<file path="src/rtl/scale_apply_if.sv">
// Request/response bundle for the scale_apply block.
// The master drives requests and consumes results; the slave is the scaler.
interface scale_apply_if #(
  parameter int unsigned MUL_BW = 16
);
  logic                     in_valid;
  logic                     in_ready;
  logic [1:0]               gemm_uno;
  logic signed [MUL_BW-1:0] acc_i;
  logic signed [MUL_BW-1:0] scale_i;
  logic                     out_valid;
  logic                     out_ready;
  logic signed [MUL_BW-1:0] res_o;
  logic                     sat_o;
  logic                     busy_o;

  modport master (
    output in_valid, gemm_uno, acc_i, scale_i, out_ready,
    input  in_ready, out_valid, res_o, sat_o, busy_o
  );

  modport slave (
    input  in_valid, gemm_uno, acc_i, scale_i, out_ready,
    output in_ready, out_valid, res_o, sat_o, busy_o
  );
endinterface

</file>
<file path="src/rtl/scale_apply.sv">
// Applies a Q-format scale to a PE accumulator: pass-through (gemm), negate (log),
// or sign-magnitude shift-add multiply with truncation and saturation (div/exp).
module scale_apply #(
  parameter int unsigned INT_BW = 5,
  parameter int unsigned FRA_BW = 10,
  parameter int unsigned MUL_BW = 16
) (
  input logic          clk,
  input logic          rst,
  scale_apply_if.slave bus
);
  localparam int unsigned PW     = 2 * MUL_BW;
  localparam int unsigned CNT_BW = $clog2(MUL_BW);
  localparam logic [MUL_BW-1:0] MAX_POS = {1'b0, {(MUL_BW-1){1'b1}}};
  localparam logic [MUL_BW-1:0] MIN_NEG = {1'b1, {(MUL_BW-1){1'b0}}};

  if (MUL_BW != 1 + INT_BW + FRA_BW) begin : g_bad_cfg
    $error("scale_apply: MUL_BW must equal 1+INT_BW+FRA_BW");
  end

  typedef enum logic [1:0] {IDLE, MUL, DONE} state_t;

  state_t              state_q, state_d;
  logic [PW-1:0]       a_q, a_d;
  logic [MUL_BW-1:0]   b_q, b_d;
  logic [PW-1:0]       p_q, p_d;
  logic [CNT_BW-1:0]   cnt_q, cnt_d;
  logic                neg_q, neg_d;
  logic [MUL_BW-1:0]   res_q, res_d;
  logic                sat_q, sat_d;

  logic [MUL_BW-1:0]   abs_acc;
  logic [MUL_BW-1:0]   abs_scale;
  logic [PW-1:0]       p_next;
  logic [PW-1:0]       q;

  always_ff @(posedge clk or posedge rst) begin
    if (rst) begin
      state_q <= IDLE;
      a_q     <= '0;
      b_q     <= '0;
      p_q     <= '0;
      cnt_q   <= '0;
      neg_q   <= 1'b0;
      res_q   <= '0;
      sat_q   <= 1'b0;
    end else begin
      state_q <= state_d;
      a_q     <= a_d;
      b_q     <= b_d;
      p_q     <= p_d;
      cnt_q   <= cnt_d;
      neg_q   <= neg_d;
      res_q   <= res_d;
      sat_q   <= sat_d;
    end
  end

  always_comb begin
    state_d   = state_q;
    a_d       = a_q;
    b_d       = b_q;
    p_d       = p_q;
    cnt_d     = cnt_q;
    neg_d     = neg_q;
    res_d     = res_q;
    sat_d     = sat_q;
    abs_acc   = bus.acc_i[MUL_BW-1]   ? MUL_BW'(-bus.acc_i)   : MUL_BW'(bus.acc_i);
    abs_scale = bus.scale_i[MUL_BW-1] ? MUL_BW'(-bus.scale_i) : MUL_BW'(bus.scale_i);
    p_next    = b_q[0] ? p_q + a_q : p_q;
    q         = p_next >> FRA_BW;

    unique case (state_q)
      IDLE: begin
        if (bus.in_valid) begin
          unique case (bus.gemm_uno)
            2'b00: begin
              res_d   = MUL_BW'(bus.acc_i);
              sat_d   = 1'b0;
              state_d = DONE;
            end
            2'b11: begin
              // Only the most negative value has no positive counterpart.
              if (MUL_BW'(bus.acc_i) == MIN_NEG) begin
                res_d = MAX_POS;
                sat_d = 1'b1;
              end else begin
                res_d = MUL_BW'(-bus.acc_i);
                sat_d = 1'b0;
              end
              state_d = DONE;
            end
            default: begin
              a_d     = PW'(abs_acc);
              b_d     = abs_scale;
              p_d     = '0;
              cnt_d   = '0;
              neg_d   = bus.acc_i[MUL_BW-1] ^ bus.scale_i[MUL_BW-1];
              res_d   = '0;
              sat_d   = 1'b0;
              state_d = MUL;
            end
          endcase
        end
      end
      MUL: begin
        p_d   = p_next;
        a_d   = a_q << 1;
        b_d   = b_q >> 1;
        cnt_d = cnt_q + CNT_BW'(1);
        // Last multiplier bit: truncate the magnitude, then clip into range.
        if (cnt_q == CNT_BW'(MUL_BW - 1)) begin
          state_d = DONE;
          if (!neg_q) begin
            sat_d = (q > PW'(MAX_POS));
            res_d = sat_d ? MAX_POS : MUL_BW'(q);
          end else begin
            sat_d = (q > PW'(MIN_NEG));
            res_d = sat_d ? MIN_NEG : MUL_BW'(-q);
          end
        end
      end
      DONE: begin
        if (bus.out_ready) begin
          state_d = IDLE;
        end
      end
      default: state_d = IDLE;
    endcase
  end

  assign bus.in_ready  = (state_q == IDLE) && !rst;
  assign bus.out_valid = (state_q == DONE);
  assign bus.busy_o    = (state_q != IDLE);
  assign bus.res_o     = res_q;
  assign bus.sat_o     = sat_q;
endmodule

</file>
<file path="src/flat_wrapper.sv">
// flat-port wrapper written by rule: the top's interface ports become plain ports
module scale_apply_flat 
#(
  parameter int unsigned INT_BW = 5,
  parameter int unsigned FRA_BW = 10,
  parameter int unsigned MUL_BW = 16
)
  (clk, rst, bus_in_valid, bus_gemm_uno, bus_acc_i, bus_scale_i, bus_out_ready, bus_in_ready, bus_out_valid, bus_res_o, bus_sat_o, bus_busy_o);
  scale_apply_if #(.MUL_BW(MUL_BW)) bus_i ();
  input logic clk;
  input logic rst;
  input wire logic [$bits(bus_i.in_valid)-1:0] bus_in_valid;
  input wire logic [$bits(bus_i.gemm_uno)-1:0] bus_gemm_uno;
  input wire logic [$bits(bus_i.acc_i)-1:0] bus_acc_i;
  input wire logic [$bits(bus_i.scale_i)-1:0] bus_scale_i;
  input wire logic [$bits(bus_i.out_ready)-1:0] bus_out_ready;
  output wire logic [$bits(bus_i.in_ready)-1:0] bus_in_ready;
  output wire logic [$bits(bus_i.out_valid)-1:0] bus_out_valid;
  output wire logic [$bits(bus_i.res_o)-1:0] bus_res_o;
  output wire logic [$bits(bus_i.sat_o)-1:0] bus_sat_o;
  output wire logic [$bits(bus_i.busy_o)-1:0] bus_busy_o;
  assign bus_i.in_valid = bus_in_valid;
  assign bus_i.gemm_uno = bus_gemm_uno;
  assign bus_i.acc_i = bus_acc_i;
  assign bus_i.scale_i = bus_scale_i;
  assign bus_i.out_ready = bus_out_ready;
  assign bus_in_ready = bus_i.in_ready;
  assign bus_out_valid = bus_i.out_valid;
  assign bus_res_o = bus_i.res_o;
  assign bus_sat_o = bus_i.sat_o;
  assign bus_busy_o = bus_i.busy_o;
  scale_apply #(.INT_BW(INT_BW), .FRA_BW(FRA_BW), .MUL_BW(MUL_BW)) u_core (.clk(clk), .rst(rst), .bus(bus_i));
endmodule
</file>
<file path="config.mk">
export PLATFORM = ihp-sg13g2
export DESIGN_NAME = scale_apply_flat
export DESIGN_NICKNAME = d
export VERILOG_FILES = /design/src/rtl/scale_apply_if.sv /design/src/rtl/scale_apply.sv /design/src/flat_wrapper.sv
export SDC_FILE = /design/constraint.sdc
export NUM_CORES = 1
export LEC_CHECK = 0
export BUFFER_PORTS_ARGS = -buffer_cell sg13g2_buf_4
export CAP_MARGIN = 20
export CORE_ASPECT_RATIO = 0.8
export CORE_MARGIN = 22
export CORE_UTILIZATION = 42
export DETAILED_ROUTE_END_ITERATION = 10
export HOLD_SLACK_MARGIN = 0.15
export PLACE_DENSITY = 0.61
export REMOVE_ABC_BUFFERS = 1
export SLEW_MARGIN = 20
export SYNTH_ARGS = -nofsm -noshare
export SYNTH_HDL_FRONTEND = slang
export SYNTH_SLANG_ARGS = --single-unit
</file>
<file path="constraint.sdc">
create_clock -name clk -period 3 [get_ports clk]
set_input_delay 0.45 -clock clk [delete_from_list [all_inputs] [get_ports clk]]
set_output_delay 0.45 -clock clk [all_outputs]
set_load 0.02 [all_outputs]
</file>
## Word level (Yosys, flattened, before mapping)

Index checks and enable logic that the tools add are counted.

- Register bits: 104
- Latch bits: 0
- RAM bits: 0
- Memory bits (read-only): 0
- Input port bits: 38
- Output and inout bits: 20
- Logic and storage cells: 74
- Memories: 0

- $add $sub $neg: 5
- Multipliers: 0
- Divide/modulo/power cells: 0
- Magnitude comparators: 2
- Equality and inequality tests: 10
- Shift operators: 0
- Multiplexer cells: 34
- Bitwise operators: 2
- Reductions and logical operators: 12

Operators by type and width:

| cell | number |
|---|---|
| $mux W16 | 10 |
| $mux W32 | 5 |
| $pmux W32 S2 | 2 |
| $pmux W16 S2 | 3 |
| $neg A16 Y16 | 3 |
| $add A32 B32 Y32 | 1 |
| $gt A22 B15 Y1 const B | 1 |
| $gt A22 B16 Y1 const B | 1 |
| $eq A16 B16 Y1 const B | 1 |
| $reduce_and A3 Y1 | 4 |
| $mux W2 | 4 |
| $mux W4 | 2 |
| $pmux W4 S2 | 1 |
| $ne A2 B2 Y1 const B | 3 |
| $pmux W2 S3 | 1 |
| $mux W1 | 5 |
| $add A4 B1 Y4 const B | 1 |
| $eq A2 B2 Y1 const B | 2 |
| $eq A4 B4 Y1 const B | 1 |
| $logic_not A2 Y1 | 2 |
| $ne A2 B1 Y1 const B | 2 |
| $reduce_and A4 Y1 | 1 |
| $reduce_bool A2 Y1 | 2 |
| $eq A2 B1 Y1 const B | 1 |
| other kinds (6) | 6 |

## Logic depth before layout (Yosys ltp)

- Word-level depth: 7
- Gate-level depth with buffers: 21
- Depth with buffers taken out: 14

## Worst setup path before layout

No wires, ideal clock.

- Path type: input-to-reg
- From: in bus_acc_i[0]
- To: reg u_core.res_q[2], in the netlist u_core.bus.res_o[2]
- Library setup time: 118 ps
- Arrival: 2697 ps
- Required time: 2882 ps
- Setup slack: 185 ps
- Stages: 21
- Path buffers: 7
- Cells stage by stage: buf_2 or4_1 buf_1 or4_1 buf_2 nand3b_1 buf_2 nor3_1 nand2b_1 or2_1 buf_1 or2_1 buf_1 nor2_1 nand2_1 o21ai_1 buf_2 inv_1 nor4_1 a21oi_1 nand2b_1

- Cells in the longest elaborated chain, start to end: 5
- Elaborated cells between the ends (all ways): 6
- Those cells by class: add/sub: 1; eq/ne: 1; mux: 4

RTL lines:

| element | line | source |
|---|---|---|
| start: declaration | flat_wrapper.sv:14 | `input wire logic [$bits(bus_i.acc_i)-1:0] bus_acc_i;` |
| $neg A16 Y16 or $eq A16 B16 Y1 (tied branches) | scale_apply.sv:88, scale_apply.sv:84 |  |
| $mux W16 (*) | scale_apply.sv:84 | `if (MUL_BW'(bus.acc_i) == MIN_NEG) begin` |
| $pmux W16 S2 (*) | scale_apply.sv:76 | `unique case (bus.gemm_uno)` |
| $mux W16 (*) | scale_apply.sv:75 | `if (bus.in_valid) begin` |
| $pmux W16 S2 (*) | scale_apply.sv:73 | `unique case (state_q)` |
| end signal: assignment | scale_apply.sv:54 | `res_q <= res_d;` |
| end: declaration | scale_apply.sv:29 | `logic [MUL_BW-1:0] res_q, res_d;` |

Mark *: on every way between the ends. The rest lies on a longest branch, timed or not. The select of a mux whose other input is x is not followed.
A chain may end at the register's enable or synchronous reset.

## Worst setup path after layout

- From: reg u_core.a_q[12]
- To: reg u_core.res_q[6], in the netlist u_core.bus.res_o[6]

- Cells in the longest elaborated chain, start to end: 7
- Elaborated cells between the ends (all ways): 10
- Those cells by class: add/sub: 2; order compare: 2; mux: 6

RTL lines:

| element | line | source |
|---|---|---|
| start: declaration | scale_apply.sv:24 | `logic [PW-1:0] a_q, a_d;` |
| start signal: assignment | scale_apply.sv:40 | `a_q <= '0;` |
| start signal: assignment | scale_apply.sv:49 | `a_q <= a_d;` |
| $add A32 B32 Y32 (*) | scale_apply.sv:70 | `p_next = b_q[0] ? p_q + a_q : p_q;` |
| $mux W32 (*) | scale_apply.sv:70 |  |
| $gt A22 B15 Y1, or another cell as far along | scale_apply.sv:115 | `sat_d = (q > PW'(MAX_POS));` |
| $mux W16, on equally long branches | scale_apply.sv:116, scale_apply.sv:119 |  |
| $mux W16 (*) | scale_apply.sv:114 | `if (!neg_q) begin` |
| $mux W16 (*) | scale_apply.sv:112 | `if (cnt_q == CNT_BW'(MUL_BW - 1)) begin` |
| $pmux W16 S2 (*) | scale_apply.sv:73 |  |

Marked as above.

==> results.json <==
{
  "status": "finished with violations",
  "violations": "max-fanout violations",
  "port_buffers": 57,
  "nets": 1428,
  "pwr-share-comb": 0.456,
  "die-area_mm2": 0.0581,
  "crit_chain": "buf_2 -> or2_1 -> a21oi_2 -> a221oi_1 -> nor3_2 -> a21o_2 -> buf_1 -> buf_1 -> nor3_1 -> nor4_2 -> and4_1 -> nand4_1 -> nor4_2 -> a21o_1 -> and2_2 -> buf_1 -> a221oi_1 -> o21ai_1",
  "hp-class": "reg -> reg",
  "power_density_mw_per_mm2": 422,
  "track_usage": 0.0871,
  "register_area_mm2": 0.00511,
  "worst-path-max-fanout": 8,
  "post-route-period-util": 0.944,
  "drt_wl_total_um": 38800,
  "fillers": 2393,
  "antennaDiodeCount": 0,
  "dieWidth_um": 264,
  "synth_cell_types": 34,
  "p_int_mw": 4.76,
  "min_path_cells": 2,
  "r2r_slack_ns": 0.17,
  "clkPwrFrac": 0.164,
  "power_mw": 7.67,
  "grt_max_degree": 17,
  "grt_pass1_vias": 9324,
  "h-tree-depth": 4,
  "num_vias": 9297,
  "crit_type": "reg -> reg",
  "gp_congestion": 0.525,
  "ys.flop_type": "dfrbpq_1",
  "cp_data_required_time_ns": 3.17,
  "switching_power_mw": 2.91,
  "syn-mean-instance-area_um2": 12.8,
  "final_area_mm2": 0.0182,
  "timing.hold.ws_ns": 0.283,
  "wl_metal2_um": 18100,
  "core_area_mm2": 0.0382,
  "end_kind": "flop",
  "placed_area_mm2": 0.0170,
  "antenna_left": 0,
  "via_per_inst": 6.66,
  "finClkSkew_ns": 0.0210,
  "dpl.hpwl_um": 30400,
  "clkTransAtPathRegs_ns": 0.03,
  "hold_viol_final": 0,
  "route.metal3.wl_um": 19400,
  "hold_end": "u_core.b_q[1]$_DFFE_PP0P_",
  "dr_wl_metal4_um": 1250,
  "fin_util": 0.475,
  "min_from": "u_core.b_q[1]$_DFFE_PP0P_",
  "clk_latency_ns": 0.32,
  "die_h_um": 220,
  "ys_warn_count": 1,
  "relSlewSlack": 0.787,
  "fmax_mhz": 353,
  "drive_gt1_frac": 0.0788,
  "row_count": 46,
  "tightest_slew_ns": 0.533,
  "leakage_nw": 1330,
  "grt-ovfl-total": 0,
  "synth_most_common_cell": "o21ai_1",
  "cp_common_cell": "buf_1",
  "crit_buf_inv": 4,
  "synth_top_area_cell": "dfrbpq_1",
  "yosys-top-cells-area": "dfrbpq_1 (31%), o21ai_1 (8.8%), nand2_1 (6.1%), buf_1 (4.8%), a22oi_1 (4.7%)",
  "drc": 0,
  "peakVddDrop_mv": 6.80,
  "crit_slowest_cell": "and4_1",
  "hold_buffers": 0,
  "synth_common_cells": "o21ai_1 (157), nand2_1 (136), buf_1 (107)",
  "setup_viol": 0,
  "io_pins": 58,
  "crit_path_start_kind": "flop",
  "root_buffer": "buf_8",
  "arrival_ns": 3.00,
  "crit_family": "simple AND/OR/NAND/NOR gates",
  "min_period_ns": 2.83,
  "clock_sinks": 104,
  "timing.rr.start": "u_core.a_q[12]$_DFFE_PP0P_",
  "antenna_found_initial": 0,
  "synthCells": 1270,
  "p_sw_frac": 0.379,
  "taps": 0,
  "drtPass1Iterations": 5,
  "synth_area_mm2": 0.0163,
  "cts_tree": "done",
  "drtIter0Drc": 476,
  "grt_pass1_wl_um": 60000,
  "seqPwrFrac": 0.380,
  "maxCapViolations": 0,
  "yosys_register_bits": 104,
  "initial_core_util": 0.425,
  "timing.rr.end": "u_core.bus.res_o[6]$_DFFE_PP0P_",
  "synth_top_area_share": 0.314,
  "multi_input_area_mm2": 0.00977,
  "cts.path.max_buffers": 2,
  "drv_fanout": 1,
  "critPathMaxStageDelay_ns": 0.22,
  "drv_slew": 0,
  "wl_per_cell_um": 27.8,
  "synthToLayoutAreaGrowth_pct": 11.8,
  "reg2reg_depth": 18,
  "yosysSeqAreaShare": 0.314,
  "cts_buffers": 17
}
metrics by stage:
step | std cells | setup slack, ns | setup TNS (ns)
after global placement | 1333 | 0.139 | 0
after CTS | 1358 | 0.0457 | 0
after detailed placement | 1333 | 0.0644 | 0
after floorplan | 1131 | 0.164 | 0
after global routing | 1396 | -0.0178 | -0.0534
final | 1396 | 0.169 | 0
tightest hold or removal path: cells and delay by family (launching register included):
family,cells,cell delay [ns]
flip-flops,1,0.18
AND/OR/NAND/NOR,1,0.04
AO/OA/AOI/OAI,1,0.04
logic make-up (layout without fill, tap and decap cells):
kind of cell / count (synthesis) / in the layout / share of synthesized area
multiplexers: 9 / 9 / 0.0100
buffers and inverters: 193 / 319 / 0.0889
AO/OA/AOI/OAI: 378 / 378 / 0.242
flip-flops: 104 / 104 / 0.314
XOR/XNOR: 87 / 87 / 0.0777
AND/OR/NAND/NOR: 499 / 499 / 0.268
power by group through the flow:
stage / registers [mW] / clock network, mW / logic [mW]
2_1_floorplan: 2.96 / 0 / 1.99
3_3_place_gp: 2.92 / 0 / 3.25
3_5_place_dp: 2.92 / 0 / 3.28
4_1_cts: 2.91 / 1.27 / 3.29
5_1_grt: 2.97 / 1.32 / 3.86
6_report: 2.92 / 1.25 / 3.50
flip-flops by register name (all words and copies together) (netlist names):
signal,count
u_core.neg_q,1
u_core.a_q,32
u_core.cnt_q,4
u_core.b_q,16
u_core.bus.sat_o,1
u_core.p_q,32
u_core.bus.res_o,16
u_core.state_q,2
final cells by class:
class	count	share of cell area
clock buffers	17	0.0412
repair buffers	240	0.121
clock inverters	8	0.00240
flip-flops and latches	104	0.281
inverters	54	0.0162
multi-input cells	973	0.538
how the worst max path moves through the flow:
| stage | from | to | slack (ns) | cells after the start |
|---|---|---|---|---|
| floorplan | u_core.b_q[0]$_DFFE_PP0P_ | u_core.bus.res_o[10]$_DFFE_PP0P_ | 0.16 | 12 |
| global placement | u_core.a_q[1]$_DFFE_PP0P_ | u_core.bus.res_o[2]$_DFFE_PP0P_ | 0.14 | 15 |
| detailed placement | u_core.a_q[1]$_DFFE_PP0P_ | u_core.bus.res_o[2]$_DFFE_PP0P_ | 0.06 | 15 |
| CTS | u_core.a_q[1]$_DFFE_PP0P_ | u_core.bus.res_o[2]$_DFFE_PP0P_ | 0.05 | 15 |
| global route | u_core.a_q[0]$_DFFE_PP0P_ | u_core.bus.res_o[2]$_DFFE_PP0P_ | -0.02 | 17 |
| finish | u_core.a_q[12]$_DFFE_PP0P_ | u_core.bus.res_o[6]$_DFFE_PP0P_ | 0.17 | 18 |
metal layers:
| metal | global-route usage | share of wire |
|---|---|---|
| Metal4 | 0.000377 | 0.032 |
| Metal5 | 0 | 0.00031 |
| Metal3 | 0.161 | 0.50 |
| Metal2 | 0.189 | 0.47 |
repair_timing:
item,4_1_cts,5_1_grt
resized for setup,0,21
setup endpoints to repair,0,17
setup buffers,0,39
layout by cell type, fill, tap and decap left out, types with 3 or more instances in the layout:
| master | count |
|---|---|
| nor2b_1 | 21 |
| inv_1 | 62 |
| and3_1 | 12 |
| nand3b_1 | 15 |
| mux2_1 | 9 |
| o21ai_1 | 157 |
| nor2_2 | 3 |
| dfrbpq_2 | 6 |
| nor3_2 | 5 |
| buf_16 | 16 |
| and4_1 | 4 |
| dfrbpq_1 | 98 |
| buf_4 | 60 |
| nand3_1 | 35 |
| nand2_1 | 134 |
| or4_1 | 6 |
| xnor2_1 | 45 |
| and2_1 | 28 |
| nand4_1 | 13 |
| xor2_1 | 42 |
| buf_2 | 7 |
| or3_1 | 5 |
| or2_1 | 34 |
| a21oi_1 | 66 |
| a21o_1 | 44 |
| a22oi_1 | 71 |
| nor4_1 | 7 |
| nor4_2 | 4 |
| nor3_1 | 34 |
| nor2_1 | 102 |
| nand2b_1 | 33 |
| a221oi_1 | 37 |
| buf_1 | 172 |
Power figures use the tool's default switching activity.
